===== config.mk =====
export PLATFORM = asap7
export DESIGN_NAME = mem_access_stage
export DESIGN_NICKNAME = d
export VERILOG_FILES = /design/src/rtl/mem_access_stage.sv
export SDC_FILE = /design/constraint.sdc
export NUM_CORES = 1
export LEC_CHECK = 0
export BUFFER_PORTS_ARGS = -buffer_cell BUFx2_ASAP7_75t_R
export CORE_UTILIZATION = 41
export CORNER = TC
export CTS_CLUSTER_SIZE = 14
export DETAILED_ROUTE_END_ITERATION = 6
export HOLD_SLACK_MARGIN = 15.0
export PLACE_DENSITY_LB_ADDON = 0.05
export SYNTH_ARGS = -nofsm -noshare
export SYNTH_HDL_FRONTEND = slang
export SYNTH_SLANG_ARGS = --single-unit

===== constraint.sdc =====
# times in ps, capacitances in fF
create_clock -name clk -period 210 [get_ports clk]
set_input_delay 21 -clock clk [delete_from_list [all_inputs] [get_ports clk]]
set_output_delay 21 -clock clk [all_outputs]
set_load 1 [all_outputs]

===== src/rtl/mem_access_stage.sv =====
// Memory stage of the pipelined RV32I core: drives the data-memory req/ready/rvalid handshake,
// steers store lanes, extends load data and registers results into the M->W boundary.
module mem_access_stage #(
    parameter int unsigned DATA_WIDTH    = 32,
    parameter int unsigned ADDRESS_WIDTH = 32
) (
    input  logic                     clk,
    input  logic                     rst,
    input  logic                     RegWriteM,
    input  logic                     ResultSrcM,
    input  logic                     MemWriteM,
    input  logic [2:0]               Funct3M,
    input  logic [DATA_WIDTH-1:0]    ALUResultM,
    input  logic [DATA_WIDTH-1:0]    WriteDataM,
    input  logic [4:0]               RdM,
    input  logic [DATA_WIDTH-1:0]    PCPlus4M,
    output logic                     mem_req,
    output logic                     mem_we,
    output logic [ADDRESS_WIDTH-1:0] mem_addr,
    output logic [DATA_WIDTH-1:0]    mem_wdata,
    output logic [3:0]               mem_be,
    input  logic                     mem_ready,
    input  logic                     mem_rvalid,
    input  logic [DATA_WIDTH-1:0]    mem_rdata,
    output logic                     StallM,
    output logic                     RegWriteW,
    output logic                     ResultSrcW,
    output logic [DATA_WIDTH-1:0]    ReadDataW,
    output logic [DATA_WIDTH-1:0]    ALUResultW,
    output logic [4:0]               RdW,
    output logic [DATA_WIDTH-1:0]    PCPlus4W,
    output logic                     MisalignW
);

    typedef enum logic [0:0] {
        IDLE,
        WAIT_RSP
    } state_t;

    state_t state_q, state_d;

    logic                  is_store;
    logic                  is_load;
    logic                  funct3_ok;
    logic                  aligned;
    logic                  legal;
    logic [1:0]            addr_lo;
    logic [3:0]            store_be;
    logic [DATA_WIDTH-1:0] store_data;
    logic [7:0]            load_byte;
    logic [15:0]           load_half;
    logic [DATA_WIDTH-1:0] load_ext;
    logic                  capture;
    logic                  misalign_d;
    logic [DATA_WIDTH-1:0] rdata_d;

    // A store wins when both store and load controls are set.
    assign is_store = MemWriteM;
    assign is_load  = ResultSrcM && !MemWriteM;
    assign addr_lo  = ALUResultM[1:0];

    always_comb begin
        funct3_ok = 1'b0;
        case (Funct3M)
            3'b000, 3'b001, 3'b010: funct3_ok = 1'b1;
            3'b100, 3'b101:         funct3_ok = !is_store;
            default:                funct3_ok = 1'b0;
        endcase
    end

    always_comb begin
        aligned = 1'b1;
        case (Funct3M[1:0])
            2'b01:   aligned = (addr_lo[0] == 1'b0);
            2'b10:   aligned = (addr_lo == 2'b00);
            default: aligned = 1'b1;
        endcase
    end

    assign legal = funct3_ok && aligned;

    assign mem_addr = {ALUResultM[ADDRESS_WIDTH-1:2], 2'b00};

    always_comb begin
        store_be   = 4'b1111;
        store_data = WriteDataM;
        case (Funct3M[1:0])
            2'b00: begin
                store_be   = 4'b0001 << addr_lo;
                store_data = {4{WriteDataM[7:0]}};
            end
            2'b01: begin
                store_be   = 4'b0011 << addr_lo;
                store_data = {2{WriteDataM[15:0]}};
            end
            default: begin
                store_be   = 4'b1111;
                store_data = WriteDataM;
            end
        endcase
    end

    assign mem_wdata = store_data;

    always_comb begin
        load_byte = mem_rdata[7:0];
        case (addr_lo)
            2'b00:   load_byte = mem_rdata[7:0];
            2'b01:   load_byte = mem_rdata[15:8];
            2'b10:   load_byte = mem_rdata[23:16];
            default: load_byte = mem_rdata[31:24];
        endcase
    end

    assign load_half = addr_lo[1] ? mem_rdata[31:16] : mem_rdata[15:0];

    always_comb begin
        load_ext = '0;
        case (Funct3M)
            3'b000:  load_ext = {{24{load_byte[7]}}, load_byte};
            3'b001:  load_ext = {{16{load_half[15]}}, load_half};
            3'b010:  load_ext = mem_rdata;
            3'b100:  load_ext = {24'h0, load_byte};
            3'b101:  load_ext = {16'h0, load_half};
            default: load_ext = '0;
        endcase
    end

    always_comb begin
        state_d    = state_q;
        mem_req    = 1'b0;
        mem_we     = 1'b0;
        mem_be     = 4'b0000;
        StallM     = 1'b0;
        capture    = 1'b0;
        misalign_d = 1'b0;
        rdata_d    = '0;
        case (state_q)
            IDLE: begin
                if (is_store || is_load) begin
                    if (!legal) begin
                        misalign_d = 1'b1;
                    end else if (is_store) begin
                        mem_req = 1'b1;
                        mem_we  = 1'b1;
                        mem_be  = store_be;
                        if (mem_ready) begin
                            capture = 1'b1;
                        end else begin
                            StallM = 1'b1;
                        end
                    end else begin
                        mem_req = 1'b1;
                        StallM  = 1'b1;
                        if (mem_ready) begin
                            state_d = WAIT_RSP;
                        end
                    end
                end else begin
                    capture = 1'b1;
                end
            end
            WAIT_RSP: begin
                StallM = 1'b1;
                if (mem_rvalid) begin
                    StallM  = 1'b0;
                    capture = 1'b1;
                    rdata_d = load_ext;
                    state_d = IDLE;
                end
            end
            default: state_d = IDLE;
        endcase
        // Keep the memory port and the stall quiet while reset is held.
        if (rst) begin
            mem_req = 1'b0;
            mem_we  = 1'b0;
            mem_be  = 4'b0000;
            StallM  = 1'b0;
        end
    end

    always_ff @(posedge clk) begin
        if (rst) begin
            state_q    <= IDLE;
            RegWriteW  <= 1'b0;
            ResultSrcW <= 1'b0;
            ReadDataW  <= '0;
            ALUResultW <= '0;
            RdW        <= '0;
            PCPlus4W   <= '0;
            MisalignW  <= 1'b0;
        end else begin
            state_q   <= state_d;
            ReadDataW <= rdata_d;
            MisalignW <= misalign_d;
            if (capture) begin
                RegWriteW  <= RegWriteM;
                ResultSrcW <= ResultSrcM;
                ALUResultW <= ALUResultM;
                RdW        <= RdM;
                PCPlus4W   <= PCPlus4M;
            end else begin
                RegWriteW  <= 1'b0;
                ResultSrcW <= 1'b0;
                ALUResultW <= '0;
                RdW        <= '0;
                PCPlus4W   <= '0;
            end
        end
    end

endmodule


## Word-level counts from Yosys, hierarchy flattened

Cells that the tools add are included.
Widths: inputs -> output; s select.

| word-level totals | value |
|---|---|
| output and inout port bits | 175 |
| register bits | 105 |
| memories | 0 |
| bits in read-only memories | 0 |
| word-level logic and storage cells | 74 |
| input bits | 143 |
| bits in writable memories | 0 |
| bits in latches | 0 |

| operators by class | value |
|---|---|
| mux-type cells | 39 |
| bitwise logic cells | 5 |
| reduce and logical (&&, ||, !) cells | 12 |
| multipliers | 0 |
| order comparisons | 0 |
| shift-type cells | 2 |
| div/mod/pow operators | 0 |
| add/subtract/negate cells | 0 |
| equal/unequal tests | 8 |

Operator list:

| kind | count |
|---|---|
| $pmux 32 s5 | 1 |
| $pmux 32 s2 | 1 |
| $mux 1 | 24 |
| $pmux 8 s3 | 1 |
| $mux 4 | 5 |
| $mux 16 | 1 |
| $pmux 1 s2 | 5 |
| $reduce_or 3->1 | 3 |
| $pmux 4 s2 | 1 |
| $eq 3x3->1 const B | 2 |
| $not 1->1 | 5 |
| $eq 2x1->1 const B | 2 |
| $eq 2x2->1 const B | 2 |
| $logic_not 2->1 | 2 |
| $reduce_or 2->1 | 2 |
| $shl 1x2->4 const A | 1 |
| $shl 2x2->4 const A | 1 |
| $eq 3x1->1 const B | 1 |
| $eq 3x2->1 const B | 1 |
| $logic_not 3->1 | 1 |
| $logic_and 1x1->1 | 2 |
| $logic_not 1->1 | 1 |
| $logic_or 1x1->1 | 1 |

## Depth between registers and ports, before layout

Gate-level depths: netlist of run 1.

| depth | value |
|---|---|
| word-level depth | 9 |
| gate-level depth with buffers | 7 |
| mapped depth without buffers | 4 |

## Least setup slack after synthesis of run 1

No wires, ideal clock.

| timing | value |
|---|---|
| kind | flip-flop to flip-flop |
| start point | reg state_q |
| end point | reg ReadDataW[21] |
| setup time | 17.9 ps |
| cell stages (with the launch flop) | 7 |
| required time | 192.1 ps |
| setup slack | -8.8 ps |
| period minus slack after synthesis | 218.8 ps |
| arrival | 200.9 ps |
| path buffers | 2 |
| cells stage by stage | DFFHQNx1 -> NOR2x1 -> OA211x2 -> BUFx3 -> AND2x4 -> BUFx2 -> OA21x2 |

| between the ends | value |
|---|---|
| longest elaborated chain between the ends | 2 |

Ends and longest elaborated chain:

| element | RTL line | source |
|---|---|---|
| from (decl) | 40 | `state_t state_q, state_d;` |
| from (signal assigned) | 194 | `state_q <= state_d;` |
| $not 1->1 (no line) | n/a |  |
| $reduce_or 3->1 (no line) | n/a |  |
| to (signal assigned) | 195 | `ReadDataW <= rdata_d;` |
| to (decl) | 28 | `output logic [DATA_WIDTH-1:0] ReadDataW,` |

No other way between the ends.
A chain may end at the register's enable or synchronous reset.

## Worst setup path in the final report of run 1

| timing | value |
|---|---|
| start point | reg state_q |
| end point | out mem_be[3] |

| between the ends | value |
|---|---|
| longest elaborated chain between the ends | 2 |

Ends and longest elaborated chain:

| element | RTL line | source |
|---|---|---|
| $mux 4 | 138 | `case (state_q)` |
| $mux 4 | 175 | `if (rst) begin` |
| to (decl) | 21 | `output logic [3:0] mem_be,` |

No other way between the ends.

==> impl_metrics.tcl, run 1 <==
set metrics [dict create \
    status "complete, but fails checks" \
    violations "negative setup slack" \
    m3WireLength_mm 1.28 \
    drt-total-wl_mm 2.63 \
    die_h_um 15.0 \
    fillCellCount 713 \
    synth-async-reset-ratio_pct 0 \
    die_w_um 15.0 \
    via_per_inst 6.01 \
    cts_root_buf "BUFx4" \
    crit_type "reg -> out" \
    grt_setup_unrepaired "true" \
    grt_use_total_pct 11.7 \
    maxCapViolCount 0 \
    holdWs_ps 17.1 \
    ys_ff_latch 105 \
    wl_m4_um 311 \
    layout_setup_ws_ps -61.6 \
    tritoncts "built" \
    hp-class "in -> reg" \
    vias 7685 \
    place_area_um2 91.5 \
    ios 318 \
    cp-end-kind "output pin" \
    start_util_pct 42.1 \
    place_ws_ps -14.7 \
    clk_pin_slew_ps 36 \
    clk_latency_ps 68 \
    peakVddDrop_mv 6.07 \
    clkSinkCount 105 \
    port_buffers 315 \
    synthToLayoutAreaGrowth_pct 78.0 \
    relSlewSlack_pct 84.4 \
    yosysWarningCount 1 \
    required_ps 189 \
    design_area_um2 123 \
    cts_made_buffers 9 \
    wl_per_cell_um 2.06 \
    drt-m2-wl_um 862 \
    grt_pass1_wl_mm 3.40 \
    syn_inst 573 \
    tightest_slew_ps 49.9 \
    finalClockSkew_ps 4.50 \
    syn_avg_cell_area_um2 0.121 \
    crit_path_start_kind "register" \
    synth-seq-area-share_pct 44.2 \
    cp.arrival_ps 251 \
    htreeDepth 3 \
    fin_nets 1323 \
    period_share_pct 129 \
    gp_congestion 0.561 \
    diodes 0 \
    die-area_um2 225 \
    finalHoldViolCount 0 \
    grt_overflow 0 \
    drive_gt1_share_pct 73.0 \
    core_area_um2 164 \
    fin_util_pct 75.0 \
    ys.flop_type "DFFHQNx1" \
    drc_errors 0 \
    ant_nets 0 \
    power.leakage_nw 128 \
    grt_max_degree 31 \
    min_period_ps 272 \
    slew_violations 0 \
    timing.fmax_ghz 3.68 \
    setup_violations 109 \
    firstDrtPassIters 4 \
    path_max_fanout 5 \
    synth_area_um2 69.3 \
    dp_hpwl_mm 1.48 \
    clockBufferDepth 2 \
    first_iter_violations 129 \
    synth_cell_types 30 \
    grt_pass1_vias 6964 \
    p_per_area_nw_per_um2 10900 \
    fp-row-count 47 \
]
cells in the final DEF (no fill, tap or decap), types with 2 or more instances in the layout:
cell,instances
OR2x2,2
AO22x1,8
AO22x2,8
AND2x2,52
OA21x2,37
BUFx3,26
BUFx2,616
NOR2x1,4
BUFx6f,20
BUFx12f,4
AO21x1,49
TIELOx1,2
AO32x1,24
INVx6,2
BUFx4,9
INVx1,115
DFFHQNx1,105
INVx3,2
OA211x2,6
AND3x1,3
AND2x4,73
OR3x1,3
sequential cells by signal, indices dropped and copies added (netlist names):
| register | cells |
|---|---|
| ALUResultW | 32 |
| MisalignW | 1 |
| state_q | 1 |
| PCPlus4W | 32 |
| RdW | 5 |
| RegWriteW | 1 |
| ResultSrcW | 1 |
| ReadDataW | 32 |
stage by stage:
step | std cells | total power, W | setup TNS [ps]
after floorplan | 574 | 0.000779 | 0
after global placement | 935 | 0.000877 | -534
after detailed placement | 935 | 0.000878 | -746
after CTS | 1161 | 0.00129 | -2189
after global routing | 1279 | 0.00138 | -3077
final | 1279 | 0.00135 | -2860
critical path: stages, from the launching register on:
cell and delay, ps:
DFFHQNx1 68, INVx1 16, OR3x1 31, NOR2x1 22
OA21x2 27, BUFx3 17
cell usage after synthesis, types with 2 or more instances:
cell type	number	area share, %
OA21x2	37	5.5
AND2x2	116	15
AO21x1	49	6.2
AO22x2	4	0.84
BUFx3	4	0.51
AND2x4	7	1.5
INVx1	115	7.3
AO32x1	24	4.0
OA211x2	5	0.84
AO22x1	12	2.3
DFFHQNx1	105	44
AND3x1	3	0.38
BUFx6f	12	2.5
OR3x1	3	0.38
NOR2x1	4	0.51
OR2x2	2	0.25
BUFx2	58	6.1
area by class of cell:
class                   instances  area (um2)  share of cell area, %
tie cells                       2      0.0875                 0.0709
multi-input cells             280        31.4                   25.5
repair buffers                666        51.1                   41.5
inverters                     116        5.10                   4.14
clock buffers                  10        1.12                  0.910
clock inverters                 6        1.08                  0.875
flip-flops and latches        105        30.6                   24.8
well taps                      94        2.74                   2.22
path summary, 6_finish.rpt:
kind                from            end  slack [ps]  depth (start not counted)
max              state_q      mem_be[3]         -62                          5
min          PCPlus4M[6]    PCPlus4W[6]          17                          5
max reg2reg      state_q  ReadDataW[12]         -42                          7
min reg2reg      state_q     ResultSrcW          80                          2
cell families (layout without fill, tap and decap cells):
| logic type | after synthesis | count (layout) | synth area share (%) |
|---|---|---|---|
| AO/OA/AOI/OAI | 138 | 139 | 21.0 |
| flip-flops | 105 | 105 | 44.2 |
| other | 1 | 2 | 0.0631 |
| buffers and inverters | 191 | 798 | 16.7 |
| AND/OR/NAND/NOR | 138 | 141 | 18.1 |
metal layers:
metal | share of wire (%) | track usage (%)
M7 | 0 | 0
M6 | 0 | 0
M5 | 6.5 | 5.22
M4 | 12 | 5.14
M3 | 49 | 23.5
M2 | 33 | 23.5
repair_timing:
action | CTS | global route
setup endpoints to repair | 72 | 110
gates cloned | 9 | 4
pin swaps | 7 | 11
endpoints found under the hold margin | 105 | 80
resized for setup | 75 | 39
setup buffers | 7 | 4
hold buffers | 194 | 114
report_power, final:
part	leakage, nW	internal (W)	switching (W)
Combinational	102	0.000233	0.000148
Sequential	23.2	0.000608	0.00000603
Clock	2.30	0.000120	0.000232
Power figures use the tool's default switching activity.
==> inputs of run 2 (changes only) <==
--- a/config.mk
+++ b/config.mk
@@ -5,8 +5,9 @@
 export SDC_FILE = /design/constraint.sdc
 export NUM_CORES = 1
 export LEC_CHECK = 0
+export ABC_AREA = 1
 export BUFFER_PORTS_ARGS = -buffer_cell BUFx2_ASAP7_75t_R
-export CORE_UTILIZATION = 41
+export CORE_UTILIZATION = 44
 export CORNER = TC
 export CTS_CLUSTER_SIZE = 14
 export DETAILED_ROUTE_END_ITERATION = 6
==> impl_metrics.tcl, run 2 <==
set metrics [dict create \
    clkSinkCount 105 \
    ios 318 \
    power.leakage_nw 127 \
    grt_overflow 0 \
    synth_area_um2 86.5 \
    port_buffers 315 \
    syn_avg_cell_area_um2 0.137 \
    critPathSlowestCell "DFFHQNx1" \
    crit_type "reg -> out" \
    yosys.cell_count.top_type "INVx1" \
    layout_setup_ws_ps -58.4 \
    relSlewSlack_pct 70.1 \
    switching_share_pct 30.1 \
    cp-end-kind "output pin" \
    core_area_um2 193 \
    die-area_um2 257 \
    synth-seq-area-share_pct 35.4 \
    yosysWarningCount 1 \
    tritoncts "built" \
    via_per_inst 5.49 \
    final_common_cell "BUFx2" \
    drc_errors 0 \
    drt-total-wl_mm 2.43 \
    synth_cell_types 25 \
    tightest_slew_ps 95.7 \
    slew_violations 0 \
    ys.flop_type "DFFHQNx1" \
    synth_top_area_share_pct 35.4 \
    start_util_pct 44.9 \
    gp_congestion 0.579 \
    finalHoldViolCount 0 \
    cpMostUsedCell "BUFx3" \
    top_regs "ALUResultW x32, PCPlus4W x32, ReadDataW x32" \
    fp-row-count 51 \
    cts_root_buf "BUFx4" \
    clk_pin_slew_ps 31 \
    first_iter_violations 98 \
    wl_per_cell_um 1.75 \
    cp.arrival_ps 247 \
    die_w_um 16.0 \
    hp-class "in -> reg" \
    diodes 0 \
    drive_gt1_share_pct 65.9 \
    place_ws_ps -30.2 \
    clock_power_share_pct 24.6 \
    dp_hpwl_mm 1.68 \
    crit_chain "INVx1 -> AO21x1 -> BUFx3 -> NOR2x2 -> NAND2x2 -> OAI21x1 -> BUFx3" \
    violations "negative setup slack" \
    cts_made_buffers 9 \
    timing.fmax_ghz 3.73 \
    grt_max_degree 19 \
    intPower_w 0.00103 \
    cp_top_family "flip-flops" \
    vias 7608 \
    ys_ff_latch 105 \
    synth-async-reset-ratio_pct 0 \
    syn_inst 633 \
    finalClockSkew_ps 2.94 \
    grt_use_total_pct 10.7 \
    maxCapViolCount 0 \
    cp_slowest_stage_delay_ps 60 \
    min_period_ps 268 \
    crit_path_start_kind "register" \
    status "complete, but fails checks" \
    die_h_um 16.0 \
    firstDrtPassIters 4 \
    grt_pass1_vias 7534 \
    fin_nets 1424 \
    htreeDepth 3 \
    path_max_fanout 3 \
    yosys-top-cells-count "INVx1, DFFHQNx1, NOR3x2" \
    fin_util_pct 73.8 \
    synthToLayoutAreaGrowth_pct 64.1 \
    period_share_pct 128 \
    p_per_area_nw_per_um2 10400 \
    ant_nets 0 \
    netSwitchingPower_w 0.000445 \
    yosys.area.top_type "DFFHQNx1" \
    ys_top_cells_by_area "DFFHQNx1, NOR3x2, INVx1, AOI21x1, BUFx2" \
    clockBufferDepth 2 \
    required_ps 189 \
    final_cell_mix "BUFx2, INVx1, DFFHQNx1" \
    combPwrFrac_pct 33.7 \
    seqPwrFrac_pct 41.7 \
    setup_violations 75 \
    grt_pass1_wl_mm 3.55 \
    worst-path-buf-inv 3 \
    grt_setup_unrepaired "true" \
    peakVddDrop_mv 4.17 \
    clk_latency_ps 65 \
]
-- run 2: worst paths after layout --
check                startpoint      endpoint  slack [ps]  cells after the start
setup / recovery        state_q        StallM         -58                      7
hold / removal    mem_rdata[21]  ReadDataW[5]          16                      5
setup reg to reg        state_q  PCPlus4W[27]         -29                      7
hold reg to reg         state_q       state_q         105                      4
-- run 2: area by class of cell --
| type | instances | area, um2 |
|---|---|---|
| timing repair buffer | 708 | 57.2 |
| fill | 891 | 50.5 |
| multi-input combinational | 265 | 40.8 |
| sequential | 105 | 30.6 |
| inverter | 190 | 8.50 |
| tap | 102 | 2.97 |
| clock buffer | 13 | 1.71 |
| clock inverter | 2 | 0.219 |
| tie | 2 | 0.0875 |
-- run 2: kinds of logic after synthesis --
family	synth area share (%)
buffers and inverters	17.9
AND/OR/NAND/NOR	32.4
AO/OA/AOI/OAI	14.1
flip-flops	35.4
XOR/XNOR	0.185
other	0.0505
-- run 2: worst register-to-register path, stage by stage (launching register included) --
cell      delay (ps)
DFFHQNx1          60
INVx1             15
AO21x1            27
BUFx3             20
AOI21x1           29
BUFx6f            38
BUFx12f           33
NOR3x2            14
-- run 2: timing repair --
item / CTS / global route
setup endpoints to repair: 74 / 110
hold buffers: 214 / 103
pin swaps: 6 / 7
endpoints found under the hold margin: 104 / 40
cloned: 2 / 4
setup buffers: 4 / 8
resized for setup: 44 / 35
-- run 2: power groups by stage --
| stage | Sequential (W) | Clock (W) | Combinational, W |
|---|---|---|---|
| 6_report | 0.000617 | 0.000363 | 0.000499 |
| 5_1_grt | 0.000618 | 0.000385 | 0.000521 |
| 3_3_place_gp | 0.000643 | 0 | 0.000356 |
| 4_1_cts | 0.000617 | 0.000366 | 0.000451 |
| 3_5_place_dp | 0.000643 | 0 | 0.000358 |
| 2_1_floorplan | 0.000642 | 0 | 0.000240 |
-- run 2: routing by layer --
layer,share of wire [%],routed length (um),track usage [%]
M7,0,0,0
M2,33,799,20.8
M4,11,269,5.02
M3,50,1210,21.5
M6,0,0,0
M5,6.1,149,4.96
-- run 2: through the flow --
stage / TNS, ps / cells / power (W) / hold slack [ps] / instance area (um2)
final: -1582 / 1387 / 0.00148 / 15.8 / 142
after global routing: -2424 / 1387 / 0.00152 / 15.0 / 142
after CTS: -1236 / 1276 / 0.00143 / -22.0 / 133
after detailed placement: -1930 / 1042 / 0.00100 / 43.3 / 112
after global placement: -1634 / 1042 / 0.000999 / 43.2 / 112
after floorplan: -6.60 / 634 / 0.000882 / 23.9 / 86.7
